File: config.mk
export PLATFORM = asap7
export DESIGN_NAME = branch_predictor
export DESIGN_NICKNAME = d
export VERILOG_FILES = /design/src/rtl/branch_predictor.sv
export SDC_FILE = /design/constraint.sdc
export NUM_CORES = 2
export LEC_CHECK = 0
export BUFFER_PORTS_ARGS = -buffer_cell BUFx2_ASAP7_75t_R
export CAP_MARGIN = 20
export CORE_MARGIN = 3
export CORE_UTILIZATION = 57
export CORNER = BC
export CTS_CLUSTER_DIAMETER = 20
export DETAILED_ROUTE_END_ITERATION = 8
export PLACE_DENSITY = 0.78
export SLEW_MARGIN = 20
export SYNTH_ARGS = -nofsm -noshare
export SYNTH_HDL_FRONTEND = slang
export SYNTH_SLANG_ARGS = --single-unit
File: constraint.sdc
# times in ps, capacitances in fF
create_clock -name clk -period 806 [get_ports clk]
set_input_delay 120.9 -clock clk [delete_from_list [all_inputs] [get_ports clk]]
set_output_delay 120.9 -clock clk [all_outputs]
set_load 2 [all_outputs]
File: src/rtl/branch_predictor.sv
// Direct-mapped branch predictor: 2-bit direction counters plus a tagged BTB,
// looked up combinationally at fetch and trained from the resolved EX outcome.
// A misprediction raises a registered one-cycle flush with the corrected PC.
module branch_predictor #(
    parameter int IDX_BITS = 6,
    parameter int XLEN     = 32
) (
    input  logic            clk,
    input  logic            rst,
    input  logic            if_valid,
    input  logic [XLEN-1:0] if_pc,
    output logic            pred_taken,
    output logic [XLEN-1:0] pred_target,
    input  logic            ex_valid,
    input  logic            ex_cf_op,
    input  logic [XLEN-1:0] ex_pc,
    input  logic            ex_taken,
    input  logic [XLEN-1:0] ex_target,
    input  logic            ex_pred_taken,
    input  logic [XLEN-1:0] ex_pred_target,
    output logic            flush,
    output logic [XLEN-1:0] redirect_pc,
    output logic [31:0]     mispredict_count
);
    localparam int ENTRIES = 1 << IDX_BITS;
    localparam int TAG_W   = XLEN - IDX_BITS - 2;
    localparam logic [XLEN-1:0] PC_STEP = XLEN'(4);

    // Saturating 2-bit direction counter step.
    function automatic logic [1:0] ctr_step(input logic [1:0] c, input logic up);
        if (up)
            return (c == 2'b11) ? c : c + 2'd1;
        else
            return (c == 2'b00) ? c : c - 2'd1;
    endfunction

    // Mispredict counter increment that sticks at all-ones.
    function automatic logic [31:0] count_sat_inc(input logic [31:0] c);
        return (c == 32'hFFFF_FFFF) ? c : c + 32'd1;
    endfunction

    logic [1:0]       cnt_q    [ENTRIES];
    logic [ENTRIES-1:0] valid_q;
    logic [TAG_W-1:0] tag_q    [ENTRIES];
    logic [XLEN-1:0]  target_q [ENTRIES];

    logic [IDX_BITS-1:0] if_idx;
    logic [IDX_BITS-1:0] ex_idx;
    logic [TAG_W-1:0]    if_tag;
    logic [TAG_W-1:0]    ex_tag;
    logic                if_hit;
    logic                upd_p0;
    logic                mis_p0;
    logic                unused_pc_bits;

    assign if_idx = if_pc[IDX_BITS+1:2];
    assign if_tag = if_pc[XLEN-1:IDX_BITS+2];
    assign ex_idx = ex_pc[IDX_BITS+1:2];
    assign ex_tag = ex_pc[XLEN-1:IDX_BITS+2];
    // Instructions are word aligned, so the low PC bits carry no information.
    assign unused_pc_bits = ^{if_pc[1:0], ex_pc[1:0]};

    // Stage p0: fetch lookup against pre-edge table contents (no bypass).
    assign if_hit      = valid_q[if_idx] && (tag_q[if_idx] == if_tag);
    assign pred_taken  = if_valid && if_hit && cnt_q[if_idx][1];
    assign pred_target = pred_taken ? target_q[if_idx] : if_pc + PC_STEP;

    // An EX instruction in the flush cycle is wrong-path and is ignored.
    assign upd_p0 = ex_valid && ex_cf_op && !flush;
    assign mis_p0 = upd_p0 && ((ex_taken != ex_pred_taken) ||
                               (ex_taken && (ex_target != ex_pred_target)));

    // Direction counters and BTB valid bits train on every resolved branch.
    always_ff @(posedge clk or posedge rst) begin
        if (rst) begin
            for (int i = 0; i < ENTRIES; i++) cnt_q[i] <= 2'b01;
            valid_q <= '0;
        end else if (upd_p0) begin
            cnt_q[ex_idx] <= ctr_step(cnt_q[ex_idx], ex_taken);
            if (ex_taken) valid_q[ex_idx] <= 1'b1;
        end
    end

    // Tag and target are only written on taken outcomes; valid qualifies them.
    always_ff @(posedge clk) begin
        if (upd_p0 && ex_taken) begin
            tag_q[ex_idx]    <= ex_tag;
            target_q[ex_idx] <= ex_target;
        end
    end

    // Stage p1: registered flush, redirect PC and mispredict statistics.
    always_ff @(posedge clk or posedge rst) begin
        if (rst) begin
            flush            <= 1'b0;
            redirect_pc      <= '0;
            mispredict_count <= '0;
        end else begin
            flush <= mis_p0;
            if (mis_p0) begin
                redirect_pc      <= ex_taken ? ex_target : ex_pc + PC_STEP;
                mispredict_count <= count_sat_inc(mispredict_count);
            end
        end
    end

endmodule

File: asap7_excerpts/config.mk
# Excerpt of asap7/config.mk
# The design's config.mk overrides what is set with ?=.
export DONT_USE_CELLS          = *x1p*_ASAP7* *xp*_ASAP7*
export DONT_USE_CELLS          += SDF* ICG*
export MIN_ROUTING_LAYER       ?= M2
export MIN_CLK_ROUTING_LAYER   ?= M4
export MAX_ROUTING_LAYER       ?= M7
File: asap7_excerpts/tech.lef
# Excerpt of asap7/lef/asap7_tech_1x_201209.lef
LAYER M2
  TYPE ROUTING ;
  DIRECTION HORIZONTAL ;
  WIDTH 0.018 ;
  PITCH 0.045 0.036 ;
END M2
LAYER M3
  TYPE ROUTING ;
  DIRECTION VERTICAL ;
  PITCH 0.036 ;
  WIDTH 0.018 ;
END M3
LAYER M4
  TYPE ROUTING ;
  DIRECTION HORIZONTAL ;
  PITCH 0.048 ;
  WIDTH 0.024 ;
END M4
LAYER M5
  TYPE ROUTING ;
  DIRECTION VERTICAL ;
  PITCH 0.048 ;
  WIDTH 0.024 ;
END M5
LAYER M6
  TYPE ROUTING ;
  DIRECTION HORIZONTAL ;
  PITCH 0.064 ;
  WIDTH 0.032 ;
END M6
LAYER M7
  TYPE ROUTING ;
  DIRECTION VERTICAL ;
  PITCH 0.064 ;
  WIDTH 0.032 ;
  TYPE ROUTING ;
  DIRECTION VERTICAL ;
END M7
# Excerpt of asap7/lef/asap7sc7p5t_28_R_1x_220121a.lef
SITE asap7sc7p5t
  CLASS CORE ;
  SIZE 0.054 BY 0.270 ;
END asap7sc7p5t
File: asap7_excerpts/setRC.tcl
# Excerpt of asap7/setRC.tcl
# kohm/um and fF/um, for estimates until the routed wires are extracted.
set_layer_rc -layer M2 -resistance 4.62311E-02 -capacitance 1.84542E-01
set_layer_rc -layer M3 -resistance 3.63251E-02 -capacitance 1.53955E-01
set_layer_rc -layer M4 -resistance 2.03083E-02 -capacitance 1.89434E-01
set_layer_rc -layer M5 -resistance 1.93005E-02 -capacitance 1.71593E-01
set_layer_rc -layer M6 -resistance 1.18619E-02 -capacitance 1.76146E-01
set_layer_rc -layer M7 -resistance 1.25311E-02 -capacitance 1.47030E-01
set_wire_rc -signal -resistance 3.23151E-02 -capacitance 1.73323E-01
set_wire_rc -clock -resistance 5.13971E-02 -capacitance 1.44549E-01
File: asap7_excerpts/cells.lib
/* Parts of the Liberty data used for synthesis and timing (excerpt, values as in the source). It
   holds, for a selection of cell families, the type with the most instances after synthesis. It
   also covers part of the worst setup path after layout. Delay tables are given for some arcs of
   that path, cut to the rows and columns near its slews and loads. The other tables are samples,
   cut to their first index points. Units and nominal conditions, the same in each file, are given
   once. Other cells, attributes and tables are omitted. */
/* asap7/lib/NLDM/asap7sc7p5t_AO_RVT_FF_nldm_211120.lib.gz */
library (asap7sc7p5t_AO_RVT_FF_nldm_211120) {
  delay_model : table_lookup;
  capacitive_load_unit (1,ff);
  leakage_power_unit : "1pW";
  time_unit : "1ps";
  voltage_unit : "1V";
  nom_temperature : 0;
  nom_voltage : 0.77;
  operating_conditions (PVT_0P77V_0C) {
    process : 1;
    temperature : 0;
    voltage : 0.77;
  }
  cell (AO21x1_ASAP7_75t_R) {
    area : 0.08748;
    leakage_power () {
      value : 82.0151;
    }
    pin (Y) {
      direction : output;
      function : "(A1 * A2) + (B)";
    }
    pin (A1) {
      direction : input;
      capacitance : 0.620008;
    }
    pin (A2) {
      direction : input;
      capacitance : 0.634173;
    }
    pin (B) {
      direction : input;
      capacitance : 0.634463;
    }
  }
}
/* asap7/lib/NLDM/asap7sc7p5t_INVBUF_RVT_FF_nldm_220122.lib.gz */
library (asap7sc7p5t_INVBUF_RVT_FF_nldm_211120) {
  lu_table_template (delay_template_7x7_x1) {
    variable_1 : input_net_transition;
    variable_2 : total_output_net_capacitance;
  }
  cell (BUFx16f_ASAP7_75t_R) {
    area : 0.32076;
    pin (Y) {
      direction : output;
      function : "A";
      timing () {
        related_pin : "A";
        timing_sense : positive_unate;
        timing_type : combinational;
        cell_fall (delay_template_7x7_x1) {
          index_1 ("80, 160, 320");
          index_2 ("11.52, 23.04");
          values ( \
            "32.6718, 35.5343", \
            "42.729, 45.7778", \
            "56.9283, 60.3808" \
          );
        }
      }
    }
    pin (A) {
      direction : input;
      capacitance : 2.5975;
    }
  }
}
/* asap7/lib/NLDM/asap7sc7p5t_OA_RVT_FF_nldm_211120.lib.gz */
library (asap7sc7p5t_OA_RVT_FF_nldm_211120) {
  lu_table_template (delay_template_7x7_x1) {
    variable_1 : input_net_transition;
    variable_2 : total_output_net_capacitance;
  }
  cell (OA211x2_ASAP7_75t_R) {
    area : 0.11664;
    pin (Y) {
      direction : output;
      function : "(A1 * B * C) + (A2 * B * C)";
      timing () {
        related_pin : "A2";
        timing_sense : positive_unate;
        timing_type : combinational;
        cell_fall (delay_template_7x7_x1) {
          index_1 ("160, 320");
          index_2 ("1.44, 2.88, 5.76");
          values ( \
            "52.8442, 56.0481, 61.1071", \
            "70.808, 74.3536, 79.8881" \
          );
        }
      }
    }
    pin (A1) {
      direction : input;
      capacitance : 0.541166;
    }
    pin (A2) {
      direction : input;
      capacitance : 0.570419;
    }
    pin (B) {
      direction : input;
      capacitance : 0.437017;
    }
    pin (C) {
      direction : input;
      capacitance : 0.447261;
    }
  }
}
/* asap7/lib/NLDM/asap7sc7p5t_SIMPLE_RVT_FF_nldm_211120.lib.gz */
library (asap7sc7p5t_SIMPLE_RVT_FF_nldm_250407) {
  lu_table_template (delay_template_7x7) {
    variable_1 : input_net_transition;
    variable_2 : total_output_net_capacitance;
  }
  power_lut_template (power_template_7x7) {
    variable_1 : input_transition_time;
    variable_2 : total_output_net_capacitance;
  }
  cell (AND3x1_ASAP7_75t_R) {
    area : 0.08748;
    pin (Y) {
      direction : output;
      function : "(A * B * C)";
      timing () {
        related_pin : "C";
        timing_sense : positive_unate;
        timing_type : combinational;
        cell_fall (delay_template_7x7) {
          index_1 ("5, 10, 20");
          index_2 ("1.44, 2.88, 5.76, 11.52");
          values ( \
            "13.3751, 16.9057, 23.6723, 37.0274", \
            "15.0537, 18.5917, 25.3606, 38.7264", \
            "17.9579, 21.5274, 28.2997, 41.6746" \
          );
        }
      }
    }
    pin (A) {
      direction : input;
      capacitance : 0.653322;
    }
    pin (B) {
      direction : input;
      capacitance : 0.612447;
    }
    pin (C) {
      direction : input;
      capacitance : 0.645417;
    }
  }
  cell (NAND2x1_ASAP7_75t_R) {
    area : 0.08748;
    cell_leakage_power : 73.0228;
    leakage_power () {
      value : 73.0228;
    }
    pin (Y) {
      direction : output;
      function : "(!A) + (!B)";
      internal_power () {
        related_pin : "B";
        rise_power (power_template_7x7) {
          index_1 ("5, 10");
          index_2 ("0.72, 1.44");
          values ( \
            "0.258992, 0.283162", \
            "0.236216, 0.257186" \
          );
        }
      }
    }
    pin (A) {
      direction : input;
      capacitance : 1.07898;
    }
    pin (B) {
      direction : input;
      capacitance : 1.08055;
    }
  }
  cell (OR3x1_ASAP7_75t_R) {
    area : 0.08748;
    pin (Y) {
      direction : output;
      function : "(A) + (B) + (C)";
      timing () {
        related_pin : "B";
        timing_sense : positive_unate;
        timing_type : combinational;
        cell_fall (delay_template_7x7) {
          index_1 ("10, 20");
          index_2 ("0.72, 1.44, 2.88, 5.76");
          values ( \
            "20.2748, 22.8326, 27.0857, 34.4821", \
            "22.4748, 25.0305, 29.2927, 36.6892" \
          );
        }
      }
      timing () {
        related_pin : "C";
        timing_sense : positive_unate;
        timing_type : combinational;
        cell_fall (delay_template_7x7) {
          index_1 ("20, 40");
          index_2 ("0.72, 1.44, 2.88");
          values ( \
            "22.3352, 24.8895, 29.1497", \
            "24.8863, 27.5249, 31.9081" \
          );
        }
      }
    }
    pin (A) {
      direction : input;
      capacitance : 0.653695;
    }
    pin (B) {
      direction : input;
      capacitance : 0.613187;
    }
    pin (C) {
      direction : input;
      capacitance : 0.646268;
    }
  }
}
/* asap7/lib/NLDM/asap7sc7p5t_SEQ_RVT_FF_nldm_220123.lib */
library (asap7sc7p5t_SEQ_RVT_FF_nldm_220123) {
  power_lut_template (passive_power_template_7x1) {
    variable_1 : input_transition_time;
  }
  cell (DFFHQNx1_ASAP7_75t_R) {
    area : 0.2916;
    leakage_power () {
      value : 150.698;
    }
    pin (QN) {
      direction : output;
      function : "IQN";
    }
    pin (CLK) {
      direction : input;
      capacitance : 0.52201;
      internal_power () {
        when : "(!D * !QN)";
        fall_power (passive_power_template_7x1) {
          index_1 ("5, 10, 20");
          values ( \
            "0.729938, 0.724046, 0.718802" \
          );
        }
      }
    }
    pin (D) {
      direction : input;
      capacitance : 0.62135;
    }
    ff (IQN,IQNN) {
      clocked_on : "CLK";
      next_state : "!D";
    }
  }
}
==> Word-level counts from Yosys, hierarchy flattened <==
Memory sizes are Yosys's and may differ from the RTL's.
Index checks and enable logic that the tools add are counted.
{ "word_totals": {"ram_bits": 3584, "reg_bits": 257, "memories": 2} }
{ "memory_table": {"columns": ["name", "words", "width", "read_ports", "rd_clocked_by_memory_dff", "write_ports", "line_no", "rtl"], "rows": [
  ["target_q", 64, 32, 1, 0, 1, "45", "logic [XLEN-1:0] target_q [ENTRIES];"],
  ["tag_q", 64, 24, 1, 0, 1, "44", "logic [TAG_W-1:0] tag_q [ENTRIES];"]
]} }
{ "classes": {"reduce_logical": 15, "muxes": 21, "n_bitwise": 4, "eq_ne": 5, "add_sub_neg": 5, "magnitude_cmp": 6} }
{ "ops": {"columns": ["operator", "count"], "rows": [
  ["bitwise mux 128 bit", 1],
  ["adder 32 x 3 -> 32 bit (second input constant)", 2],
  ["two-way mux 32 bit", 2],
  ["bitwise OR 64 bit", 1],
  ["adder 32 x 1 -> 32 bit (second input constant)", 1],
  ["equality test 32 bit (second input constant)", 1],
  ["!= test 32 bit", 1],
  ["binary-select mux 2 bit (select 6 bit)", 2],
  ["equality test 24 bit", 1],
  ["two-way mux 2 bit", 9],
  [">= comparator 7 bit (second input constant)", 2],
  ["less-than comparator 6 x 7 -> 1 bit (second input constant)", 2],
  ["NOT 6 -> 7 bit", 2],
  ["demux 2 bit (select 6 bit)", 1],
  ["logical AND 1 bit", 10],
  ["less-than comparator 7 x 1 -> 1 bit (second input constant)", 1],
  ["binary-select mux 1 bit (select 6 bit)", 1],
  ["demux 1 bit (select 6 bit)", 1],
  [">= comparator 6 x 1 -> 1 bit (second input constant)", 1],
  ["two-way mux 1 bit", 4],
  ["AND reduction 2 bit", 2],
  ["adder 2 x 1 -> 2 bit (second input constant)", 1],
  ["equality test 2 bit (second input constant)", 1],
  ["logical NOT 2 bit", 1],
  ["5 further kinds", 5]
]} }

==> Logic depth before layout (Yosys ltp) <==
{ "depth": {"depth_word": 9, "depth_mapped": 18} }

==> Worst setup path before layout <==
Ideal clock, no wire load.
{ "synth_timing": {"kind": "in2out", "startpoint": "input if_pc[3]", "endpoint": "output pred_target[31]", "path_buffers": 4, "arrival_ps": 468.3, "required_time_ps": 685.1, "setup_slack_ps": 216.8, "stages": 15, "path_cell_list": "BUFx3 > BUFx3 > BUFx2 > BUFx2 > AND4x1 > AND5x1 > AND3x1 > AND3x1 > AND3x1 > AND3x1 > AND2x2 > AND3x1 > XNOR2x2 > NAND2x1 > OA21x2"} }
{ "synth_between": {"elab_chain_cells": 6, "elab_cells_between_ends": 14, "cone_classes": "add/sub (1); eq/ne (1); mux (6); bitwise (1); reduce/logical (3); memory (2)"} }
{ "synth_lines": {"columns": ["element", "line_no", "rtl"], "rows": [
  ["start, declared", "11", "input logic [XLEN-1:0] if_pc,"],
  ["memory read (64 x 24 bit), or another cell as far along", null, null],
  ["equality test 24 bit, or another cell as far along", "64", "assign if_hit = valid_q[if_idx] && (tag_q[if_idx] == if_tag);"],
  ["logical AND 1 bit or two-way mux 2 bit (tied branches)", "64, 65", null],
  ["logical AND 1 bit or two-way mux 2 bit (tied branches)", "65", "assign pred_taken = if_valid && if_hit && cnt_q[if_idx][1];"],
  ["logical AND 1 bit", "65", null],
  ["two-way mux 32 bit *", "66", "assign pred_target = pred_taken ? target_q[if_idx] : if_pc + PC_STEP;"],
  ["end, declared", "13", "output logic [XLEN-1:0] pred_target,"]
]} }
Every way passes the cells marked *; elsewhere a longest branch is shown, timed or not. The select of a mux whose other input is x is not followed.

==> Worst setup path after layout <==
{ "layout_timing": {"startpoint": "input if_pc[2]", "endpoint": "output pred_target[6]"} }
The elaborated chain is that of the path after synthesis.

==> The excerpt's cells in the synthesized netlist <==
{ "synth_cell_usage": {"columns": ["cell_type", "count", "area_um2"], "rows": [
  ["DFFHQNx1", 3584, 1045.094],
  ["NAND2x1", 3447, 301.544],
  ["AO21x1", 2478, 216.775],
  ["OA211x2", 1348, 157.231],
  ["AND3x1", 1237, 108.213],
  ["OR3x1", 530, 46.364],
  ["types not in the excerpt (39)", 8189, 784.521],
  ["total", 20813, 2659.742]
]} }

==> Slew, load and delay along the final worst setup path <==
With extracted wires. A load is pins plus wire; the timer also models wire resistance, so a delay can differ from the table's value at that load.
{ "layout_launch": {"kind": "in2out", "input_arrival_ps": 120.9} }
{ "layout_arcs": {"columns": ["cell_type", "arc", "edge_in_out", "input_wire_delay_ps", "input_transition_ps", "load_cap_fF", "cell_delay_ps", "out_arrival_ps"], "rows": [
  ["BUFx8", "A->Y", "fall->fall", 0.3, 1.0, 31.62, 17.8, 139.0],
  ["BUFx24", "A->Y", "fall->fall", 20.7, 70.1, 66.04, 35.9, 195.7],
  ["BUFx16f", "A->Y", "fall->fall", 32.9, 109.3, 8.89, 35.3, 263.9],
  ["BUFx6f", "A->Y", "fall->fall", 2.8, 14.2, 62.43, 17.5, 284.2],
  ["BUFx6f", "A->Y", "fall->fall", 43.9, 147.0, 100.08, 46.7, 374.8],
  ["OA211x2", "A2->Y", "fall->fall", 92.4, 293.2, 0.83, 66.3, 533.5],
  ["OR3x1", "B->Y", "fall->fall", 0.1, 15.9, 0.64, 21.3, 554.9],
  ["OA211x2", "B->Y", "fall->fall", 0.1, 10.9, 2.21, 28.8, 583.7],
  ["OR3x1", "B->Y", "fall->fall", 0.7, 14.8, 1.97, 25.3, 609.6],
  ["AND3x1", "C->Y", "fall->fall", 0.5, 17.4, 3.84, 22.1, 632.2],
  ["OR3x1", "C->Y", "fall->fall", 2.0, 25.7, 0.79, 23.3, 657.5],
  ["OA21x2", "B->Y", "fall->fall", 0.1, 10.1, 2.09, 15.0, 672.6],
  ["BUFx2", "A->Y", "fall->fall", 0.4, 10.6, 2.46, 16.6, 689.6]
]} }
{ "layout_path_end": {"arrival_ps": 690.0, "required_time_ps": 685.1, "setup_slack_ps": -4.9} }

==> results.json <==
{
  "wl_m2_mm": 24.1,
  "synth-seq-cells": 3841,
  "synth_compound_area_share_pct": 26.4,
  "vias_per_cell": 9.53,
  "seq_area_frac_synth_pct": 43.0,
  "status": "finished, violations left",
  "wl_m4_mm": 14.4,
  "cp-end-kind": "primary output",
  "endpoint": "pred_target[6]",
  "route.detailed.drc": 0,
  "leakage_nw": 1910,
  "track_usage_pct": 16.3,
  "cts_root_buf": "BUFx16f",
  "die_w_um": 74.3,
  "dr_wl_m3_mm": 37.6,
  "dpl.hpwl_mm": 46.7,
  "cts_htree_levels": 4,
  "min_period_ps": 811,
  "grt_pass1_wl_mm": 109,
  "violations": "slew limit, setup timing",
  "vias": 198480,
  "finalHoldViolations": 0,
  "p_per_area_mw_per_mm2": 6020,
  "timing.critical_path.buf_inv": 6,
  "synthCells": 20813,
  "fill_cells": 22752,
  "cp-start-kind": "primary input",
  "crit_family": "buffers and inverters",
  "antenna_cells": 0,
  "setup_viol": 1,
  "crit_start": "if_pc[2]",
  "fin_setup_tns_ps": -4.94,
  "clk_latency_ps": 110,
  "peakVddDrop_uv": 3720,
  "dieHeight_um": 74.3,
  "path_depth": 13,
  "grt_max_degree": 119,
  "critPathSlowestCell": "OA211x2",
  "overflow": 0,
  "cts_buffer_depth": 4,
  "r2r-start": "flush$_DFF_PP0_",
  "synth_comb_area_leader": "compound AO/OA/AOI/OAI gates",
  "critPathKind": "primary input to primary output",
  "worstPathRequired_ps": 685,
  "slowest_delay_ps": 66,
  "timing.rr.end": "target_q[44][27]$_DFFE_PP_",
  "place_congestion": 0.612,
  "slew_headroom_pct": -6.25,
  "worst_slack_ps": -4.94,
  "tightest_slew_ps": 340,
  "cp.arrival_ps": 690,
  "timing.final.crit_share_pct": 101,
  "clkTransAtPathRegs_ps": 14,
  "drtIter0Drc": 6063,
  "yosysUniqueCellTypes": 45,
  "cp_cell_sequence": "BUFx8, BUFx24, BUFx16f, BUFx6f, BUFx6f, OA211x2, OR3x1, OA211x2, OR3x1, AND3x1, OR3x1, OA21x2, BUFx2",
  "nets": 20057,
  "fmax_mhz": 1230,
  "rrSetupSlack_ps": 290,
  "multi_input_area_mm2": 0.00131,
  "worstRegToRegCells": 5,
  "wl_mm": 79.6,
  "cp_max_fo": 106,
  "top_level_ports": 233,
  "yosys.area_share.simple_pct": 22.0,
  "syn-cell-area_mm2": 0.00266,
  "cts_tree": "done",
  "numCtsBuffers": 191,
  "initial_core_util_pct": 57.3,
  "fp.dieArea_mm2": 0.00552,
  "synth_area_per_cell_um2": 0.128,
  "cts_hold_buf": 0,
  "port_buffers": 232,
  "post_drt_wl_per_cell_um": 3.82,
  "synthXorXnorAreaFrac_pct": 0.669,
  "finClkSkew_ps": 12.0,
  "first_global_vias": 163353,
  "synthFlopType": "DFFHQNx1",
  "fp.coreArea_mm2": 0.00464,
  "numClockSinks": 3841,
  "antenna_left": 0,
  "seq_area_mm2": 0.00114,
  "yosys.area_share.adder_pct": 0.00987,
  "cap_violations": 0,
  "slew_viol_final": 74,
  "layout-drive-gt1-share_pct": 28.8,
  "area_growth_pct": 3.02,
  "async_reset_ff_share_pct": 6.69,
  "rsz0062_at_grt": "no",
  "yosys_warnings": 1,
  "hold_class": "primary input to async pin",
  "post-place-ws_ps": -24.1,
  "rows": 252,
  "drt_first_pass_iters": 6,
  "crit_path_frequent_cell": "OR3x1"
}
==> metrics by stage <==
step / utilization, % / cells / cell area (um2) / power [W] / hold WS [ps]
floorplan: - / 21069 / 2670 / 0.00988 / 35.1
global placement: 56.2 / 20420 / 2610 / 0.0101 / 36.0
detailed placement: 56.3 / 20424 / 2610 / 0.0102 / 36.7
CTS: 58.6 / 20773 / 2720 / 0.0164 / 9.51
global route: 59.0 / 20836 / 2740 / 0.0167 / 18.3
finish: 59.0 / 20836 / 2740 / 0.0165 / 24.5
==> synth_stat cells (4+ instances only) <==
cell type	instances	area share [%]
OAI22x1	56	0.31
AO222x2	15	0.099
DFFASRHQNx1	257	3.7
AO22x1	126	0.62
OA21x2	2232	8.6
AO221x1	32	0.18
DFFHQNx1	3584	39
OR2x2	36	0.12
AO211x2	7	0.061
BUFx4f	4	0.018
AND5x1	7	0.031
AO32x1	25	0.11
XNOR2x2	106	0.64
INVx1	1232	2.0
NOR2x1	586	1.9
OR3x1	530	1.7
AND4x1	30	0.12
AO33x2	23	0.13
OAI21x1	281	1.2
AND2x2	733	2.4
XOR2x2	5	0.030
NAND2x1	3447	11
OA211x2	1348	5.9
BUFx2	2088	5.7
OA31x2	5	0.041
OA22x2	21	0.12
OA33x2	24	0.13
BUFx3	29	0.095
AOI221x1	13	0.10
AOI22x1	33	0.18
NOR3x1	7	0.042
BUFx6f	6	0.033
AOI21x1	87	0.38
OR5x1	14	0.061
OR4x1	42	0.16
AOI211x1	13	0.086
NAND3x1	4	0.024
AO21x1	2478	8.2
AND3x1	1237	4.1
==> layer usage <==
metal | global-route usage (%) | part of all wire [%]
M7 | 0.132 | 0.17
M6 | 0.0585 | 0.12
M5 | 4.04 | 4.1
M4 | 5.41 | 18
M3 | 32.8 | 47
M2 | 36.9 | 30
==> kinds of logic (layout without fill, tap and decap cells) <==
| kind of cell | count (synthesis) | in the layout |
|---|---|---|
| AOI/OAI and AO/OA | 6822 | 6822 |
| and+or+nand+nor | 6673 | 6673 |
| DFF | 3841 | 3841 |
| buffers and inverters | 3363 | 2372 |
| xor gates and xnor gates | 111 | 111 |
| adders and majority gates | 2 | 2 |
| other | 1 | 257 |
==> how the worst min path moves through the flow <==
stage / cells past startpoint / to / startpoint / slack, ps
after floorplan: 1 / tag_q[14][6]$_DFFE_PP_ / tag_q[14][6]$_DFFE_PP_ / 35
after global placement: 1 / tag_q[14][6]$_DFFE_PP_ / tag_q[14][6]$_DFFE_PP_ / 36
after detailed placement: 1 / valid_q[11]$_DFFE_PP0P_ / valid_q[11]$_DFFE_PP0P_ / 37
after CTS: 4 / redirect_pc[1]$_DFFE_PP0P_ / ex_pc[1] / 10
after global routing: 2 / cnt_q[65]$_DFFE_PP0P_ / rst / 18
final: 2 / cnt_q[65]$_DFFE_PP0P_ / rst / 24
==> report_power, final <==
group	switching [W]	leakage, nW	internal [W]
clock	0.00270	109	0.00383
sequential	0.000257	526	0.00770
combinational	0.00103	1280	0.000995
==> repair_timing <==
item                       CTS  global route
setup buffers                0            12
gates resized for setup      4            46
setup endpoints to repair   25            32
gates cloned                 0            15
pin swaps                    0             6
==> registers in the layout, summed over array words and instances (netlist names) <==
register          count
redirect_pc          32
valid_q              64
tag_q              1536
target_q           2048
flush                 1
mispredict_count     32
cnt_q               128
==> cell usage in the layout (no fill, tap or decap), types with 126 or more instances in the layout <==
cell type,instances
DFFASRHQNx1,257
INVx1,1226
DFFHQNx1,3584
BUFx6f,158
BUFx3,335
NAND2x1,3397
OA211x2,1348
AO22x1,126
NOR2x1,582
OAI21x1,281
OR3x1,525
BUFx2,262
TIEHIx1,257
AND2x2,718
AND3x1,1230
AO21x1,2478
BUFx24,196
OA21x2,2232
==> layout make-up <==
cell class / count / area share (%)
multi-input cells: 13608 / 47.9
flip-flops and latches: 3841 / 41.7
clock buffers: 300 / 3.74
repair buffers: 786 / 3.18
inverters: 1234 / 1.99
well taps: 758 / 0.807
tie cells: 257 / 0.410
clock inverters: 49 / 0.272
repair inverters: 3 / 0.0213
Power figures use the tool's default switching activity.
